**src/rtl/spi_master.sv**
```systemverilog
// spi_master
//   Single-transfer SPI master, mode 0 (CPOL=0, CPHA=0), MSB first.
//   Generates SCLK/MOSI/CS from the system clock and captures MISO.
//
// Parameters
//   WIDTH   : bits per transfer (>= 2)
//   CLK_DIV : CLK cycles per SCLK half-period (>= 1)
//
// Ports
//   CLK      in   system clock, rising edge
//   RST      in   synchronous active-high reset
//   START    in   transfer request, sampled only while BUSY=0
//   TX_DATA  in   word to send, captured when START is accepted
//   BUSY     out  high while a transfer is in progress
//   DONE     out  one-cycle pulse when RX_DATA is updated
//   RX_DATA  out  last received word, held until the next DONE
//   SCLK     out  SPI clock, idles low
//   MOSI     out  SPI data out
//   MISO     in   SPI data in (sampled raw, slave is clocked by our SCLK)
//   CS       out  chip select, active low, idles high
module spi_master #(
  parameter int WIDTH   = 8,
  parameter int CLK_DIV = 2
) (
  input  logic             CLK,
  input  logic             RST,
  input  logic             START,
  input  logic [WIDTH-1:0] TX_DATA,
  output logic             BUSY,
  output logic             DONE,
  output logic [WIDTH-1:0] RX_DATA,
  output logic             SCLK,
  output logic             MOSI,
  input  logic             MISO,
  output logic             CS
);

  localparam int DIV_W = $clog2(CLK_DIV) + 1;
  localparam int BIT_W = $clog2(WIDTH) + 1;
  localparam logic [DIV_W-1:0] DIV_LAST = DIV_W'(CLK_DIV - 1);
  localparam logic [BIT_W-1:0] BIT_LAST = BIT_W'(WIDTH - 1);

  typedef enum logic [2:0] {IDLE, LEAD, SHIGH, SLOW, TRAIL} state_t;

  state_t             state, state_n;
  logic [DIV_W-1:0]   div_cnt, div_cnt_n;
  logic [BIT_W-1:0]   bit_cnt, bit_cnt_n;
  logic [WIDTH-1:0]   shift_tx, shift_tx_n;
  logic [WIDTH-1:0]   shift_rx, shift_rx_n;
  logic [WIDTH-1:0]   rx_data_n;
  logic               busy_n, done_n, sclk_n, mosi_n, cs_n;
  logic               div_last;
  logic [WIDTH-1:0]   rx_shifted;

  assign div_last   = (div_cnt == DIV_LAST);
  assign rx_shifted = {shift_rx[WIDTH-2:0], MISO};

  always_ff @(posedge CLK) begin
    if (RST) begin
      state    <= IDLE;
      div_cnt  <= '0;
      bit_cnt  <= '0;
      shift_tx <= '0;
      shift_rx <= '0;
      RX_DATA  <= '0;
      BUSY     <= 1'b0;
      DONE     <= 1'b0;
      SCLK     <= 1'b0;
      MOSI     <= 1'b0;
      CS       <= 1'b1;
    end else begin
      state    <= state_n;
      div_cnt  <= div_cnt_n;
      bit_cnt  <= bit_cnt_n;
      shift_tx <= shift_tx_n;
      shift_rx <= shift_rx_n;
      RX_DATA  <= rx_data_n;
      BUSY     <= busy_n;
      DONE     <= done_n;
      SCLK     <= sclk_n;
      MOSI     <= mosi_n;
      CS       <= cs_n;
    end
  end

  // Next-state logic also computes the next value of every output, so all
  // pins come straight from flops.
  always_comb begin
    state_n    = state;
    div_cnt_n  = div_cnt;
    bit_cnt_n  = bit_cnt;
    shift_tx_n = shift_tx;
    shift_rx_n = shift_rx;
    rx_data_n  = RX_DATA;
    busy_n     = BUSY;
    done_n     = 1'b0;
    sclk_n     = SCLK;
    mosi_n     = MOSI;
    cs_n       = CS;

    unique case (state)
      IDLE: begin
        if (START) begin
          state_n    = LEAD;
          shift_tx_n = TX_DATA;
          div_cnt_n  = '0;
          bit_cnt_n  = '0;
          busy_n     = 1'b1;
          cs_n       = 1'b0;
          sclk_n     = 1'b0;
          mosi_n     = TX_DATA[WIDTH-1];
        end
      end

      LEAD: begin
        if (div_last) begin
          state_n    = SHIGH;
          div_cnt_n  = '0;
          sclk_n     = 1'b1;
          shift_rx_n = rx_shifted;
        end else begin
          div_cnt_n = div_cnt + DIV_W'(1);
        end
      end

      SHIGH: begin
        if (div_last) begin
          div_cnt_n = '0;
          sclk_n    = 1'b0;
          // The low half after the last bit becomes TRAIL, so the bit
          // count decides between SLOW and TRAIL here.
          if (bit_cnt == BIT_LAST) begin
            state_n = TRAIL;
            mosi_n  = 1'b0;
          end else begin
            state_n    = SLOW;
            shift_tx_n = shift_tx << 1;
            mosi_n     = shift_tx[WIDTH-2];
          end
        end else begin
          div_cnt_n = div_cnt + DIV_W'(1);
        end
      end

      SLOW: begin
        if (div_last) begin
          state_n    = SHIGH;
          div_cnt_n  = '0;
          bit_cnt_n  = bit_cnt + BIT_W'(1);
          sclk_n     = 1'b1;
          shift_rx_n = rx_shifted;
        end else begin
          div_cnt_n = div_cnt + DIV_W'(1);
        end
      end

      TRAIL: begin
        if (div_last) begin
          state_n   = IDLE;
          div_cnt_n = '0;
          cs_n      = 1'b1;
          busy_n    = 1'b0;
          done_n    = 1'b1;
          rx_data_n = shift_rx;
        end else begin
          div_cnt_n = div_cnt + DIV_W'(1);
        end
      end

      default: state_n = IDLE;
    endcase
  end

endmodule

```
**config.mk**
```make
export PLATFORM = ihp-sg13g2
export DESIGN_NAME = spi_master
export DESIGN_NICKNAME = d
export VERILOG_FILES = /design/src/rtl/spi_master.sv
export SDC_FILE = /design/constraint.sdc
export NUM_CORES = 1
export LEC_CHECK = 0
export ABC_AREA = 1
export BUFFER_PORTS_ARGS = -buffer_cell sg13g2_buf_2
export CAP_MARGIN = 20
export CORE_MARGIN = 30
export CORE_UTILIZATION = 40
export DETAILED_ROUTE_END_ITERATION = 6
export GPL_TIMING_DRIVEN = 0
export PLACE_DENSITY_LB_ADDON = 0.05
export SKIP_CTS_REPAIR_TIMING = 1
export SLEW_MARGIN = 20
export SYNTH_ARGS = -nofsm -noshare
export SYNTH_HDL_FRONTEND = slang
export SYNTH_SLANG_ARGS = --single-unit
```
**constraint.sdc**
```tcl
create_clock -name CLK -period 0.95 [get_ports CLK]
set_input_delay 0.0475 -clock CLK [delete_from_list [all_inputs] [get_ports CLK]]
set_output_delay 0.0475 -clock CLK [all_outputs]
set_load 0.03 [all_outputs]
```
==> flow_metrics.py <==
metrics = {
    "worst_setup_path": {
        "critPathCaptureType": "register",
        "cp_max_fo": 8,
        "required_ns": 1.06,
        "crit_chain": "nor2_2, nand3_1, buf_4, and2_2, buf_8, nand2_2, buf_1, a21oi_1",
        "path_class": "reg -> reg",
        "critical_path.slowest_cell": "dfrbpq_2",
        "worstPathArrival_ns": 1.24,
        "critical_path.max_stage_delay_ns": 0.21,
        "cp_num_buf_inv": 3,
        "cpLargestDelayFamily": "simple AND/OR/NAND/NOR gates",
        "startpoint_type": "register",
    },
    "routing": {
        "drt_wl_total_mm": 6.335,
        "firstDrtPassIters": 4,
        "drt-initial-drc-count": 56,
        "drc": 0,
        "post_drt_via_cell_ratio": 4.770,
        "wire_per_inst_um": 18.47,
        "vias": 1636,
        "routed-wl-metal3_mm": 2.718,
        "ant_nets": 0,
        "dr_wl_metal4_um": 27,
        "wl_metal2_mm": 3.590,
    },
    "global_route": {
        "antenna_found_initial": 0,
        "grt_max_degree": 9,
        "gr-usage-all-layers_pct": 3.861,
        "grt_pass1_vias": 1595,
        "globalRouteOverflowTotal": 0,
        "grt_pass1_wl_mm": 9.367,
    },
    "yosys": {
        "postSynthAreaPerCell_um2": 14.90,
        "synthFlopType": "dfrbpq_1",
        "ys_seq_area_share_pct": 55.53,
        "synth_top_area_share_pct": 55.53,
        "yosysWarnings": 1,
        "syn_inst": 219,
        "synth_cell_type_count": 22,
        "ys_seq_elements": 37,
        "ys_top_cells_by_area": "dfrbpq_1 (56%), nand2_1 (8.4%), a21oi_1 (6.7%), inv_1 (5.8%), o21ai_1 (5.3%)",
        "syn_area_um2": 3264,
        "synth_area_leader_cell": "dfrbpq_1",
    },
    "sta": {
        "hold_violations": 0,
        "fin_crit_sh_pct": 118.3,
        "min_period_ns": 1.124,
        "finClkSkew_ns": 0.004768,
        "grt_setup_unrepaired": "true",
        "fin_hold_ws_ns": 0.02423,
        "worst_pin_slew_ns": 0.1896,
        "setup_ws_ns": -0.1735,
        "setup_viol_count_final": 27,
        "drv_fanout": 0,
        "relSlewSlack_pct": 92.44,
        "fmax_mhz": 890.0,
        "tns_ns": -1.965,
        "finalMaxSlewViolations": 0,
    },
    "cells_and_area": {
        "n_fill_cell": 464,
        "diodes": 0,
        "final_common_cell": "buf_1",
        "nets": 351,
        "final_cell_mix": "buf_1 (40), tiehi (37), inv_1 (35), dfrbpq_1 (32)",
        "drive_above_1_share_pct": 23.91,
        "area_growth_pct": 37.47,
    },
    "power_and_ir_drop": {
        "ir_worst_vdd_uv": 13060,
        "powerDensity_nw_per_um2": 1206,
        "p_leak_nw": 222.3,
    },
    "cts": {
        "cts_sinks": 37,
        "clk_latency_ns": 0.23,
        "clk_pin_slew_ns": 0.04,
        "htreeDepth": 3,
        "cts-root-buf": "buf_4",
        "clockBufferDepth": 2,
        "cts_buffers": 9,
        "cts_tree": "built",
    },
    "place": {
        "place_congestion": 0.4742,
        "hpwl_mm": 4.402,
        "port_buffers": 24,
    },
    "floorplan": {
        "core_area_um2": 7804,
        "initial_core_util_pct": 41.83,
        "rows": 23,
        "taps": 0,
        "dieHeight_um": 150.3,
        "ios": 25,
        "die_w_um": 150.3,
        "die_area_um2": 22600,
    },
    "flow_run": {
        "maxCapViolations": 0,
    },
    "run_status": {
        "status": "finished with violations",
        "violations": "negative setup slack",
    },
    "hold_path": {
        "hp-class": "in -> reg",
    },
}
power by group:
group,switching [mW],internal (mW),total [mW]
logic,1.04,0.982,2.02
registers,0.103,2.53,2.63
clock network,0.371,0.392,0.763
stage by stage:
stage	setup WS [ns]	util [%]	total power, mW	instances	instance area (um2)
final	-0.1735	57.50	5.411	343	4487
after global routing	-0.2482	57.50	5.722	343	4487
after CTS	-0.3702	50.92	4.812	302	3974
after detailed placement	-0.3575	48.76	4.034	287	3805
after global placement	-0.2246	48.01	3.980	279	3747
after floorplan	-0.02978	-	3.670	255	3529
worst reg2reg max path: stages (launching register included):
cell and delay, ns:
dfrbpq_2 0.21, nor2_2 0.16, nand3_1 0.11, buf_4 0.11, and2_2 0.11, buf_8 0.09
nand2_2 0.08, buf_1 0.09, a21oi_1 0.05
sequential cells by signal, summed over array words and instances (netlist names):
name	cells
RX_DATA	8
shift_rx	8
shift_tx	7
bit_cnt	4
state	3
div_cnt	2
BUSY	1
CS	1
DONE	1
MOSI	1
SCLK	1
Yosys cell counts (3+ instances only):
library cell,instances
inv_1,35
nand3_1,15
nor3_1,3
a21oi_1,24
o21ai_1,19
dfrbpq_1,37
nor2b_1,9
buf_1,3
nand2_1,38
nor2_1,19
final cells by class:
class / instances / area, um2 / share of cell area, %
Sequential cell: 37 / 1822 / 40.60
Multi-Input combinational cell: 140 / 1274 / 28.39
Timing Repair Buffer: 74 / 687.7 / 15.33
Tie cell: 37 / 268.5 / 5.985
Inverter: 35 / 196.0 / 4.367
Clock buffer: 12 / 152.4 / 3.397
Buffer: 5 / 70.76 / 1.577
Clock inverter: 3 / 16.33 / 0.3639
kinds of logic after synthesis:
logic type      Yosys count  share of synthesized area [%]
other cells               1                         0.2223
simple gates             93                          23.01
flops                    37                          55.53
compound gates           46                          13.12
buf+inv                  41                          7.671
xor+xnor                  1                         0.4447
layer usage:
metal | part of all wire, % | global-route usage (%)
Metal2 | 57 | 9.612
Metal3 | 43 | 6.206
Metal4 | 0.43 | 0
Metal5 | 0 | 0
worst paths after layout:
kind | slack, ns | to | cells past startpoint | from
worst max-delay path | -0.17 | state[0] | 8 | state[2]
worst min-delay path | 0.02 | shift_rx[0] | 3 | MISO
worst max register to register | -0.17 | state[0] | 8 | state[2]
worst min register to register | 0.28 | div_cnt[1] | 2 | div_cnt[1]
Power figures use the tool's default switching activity.
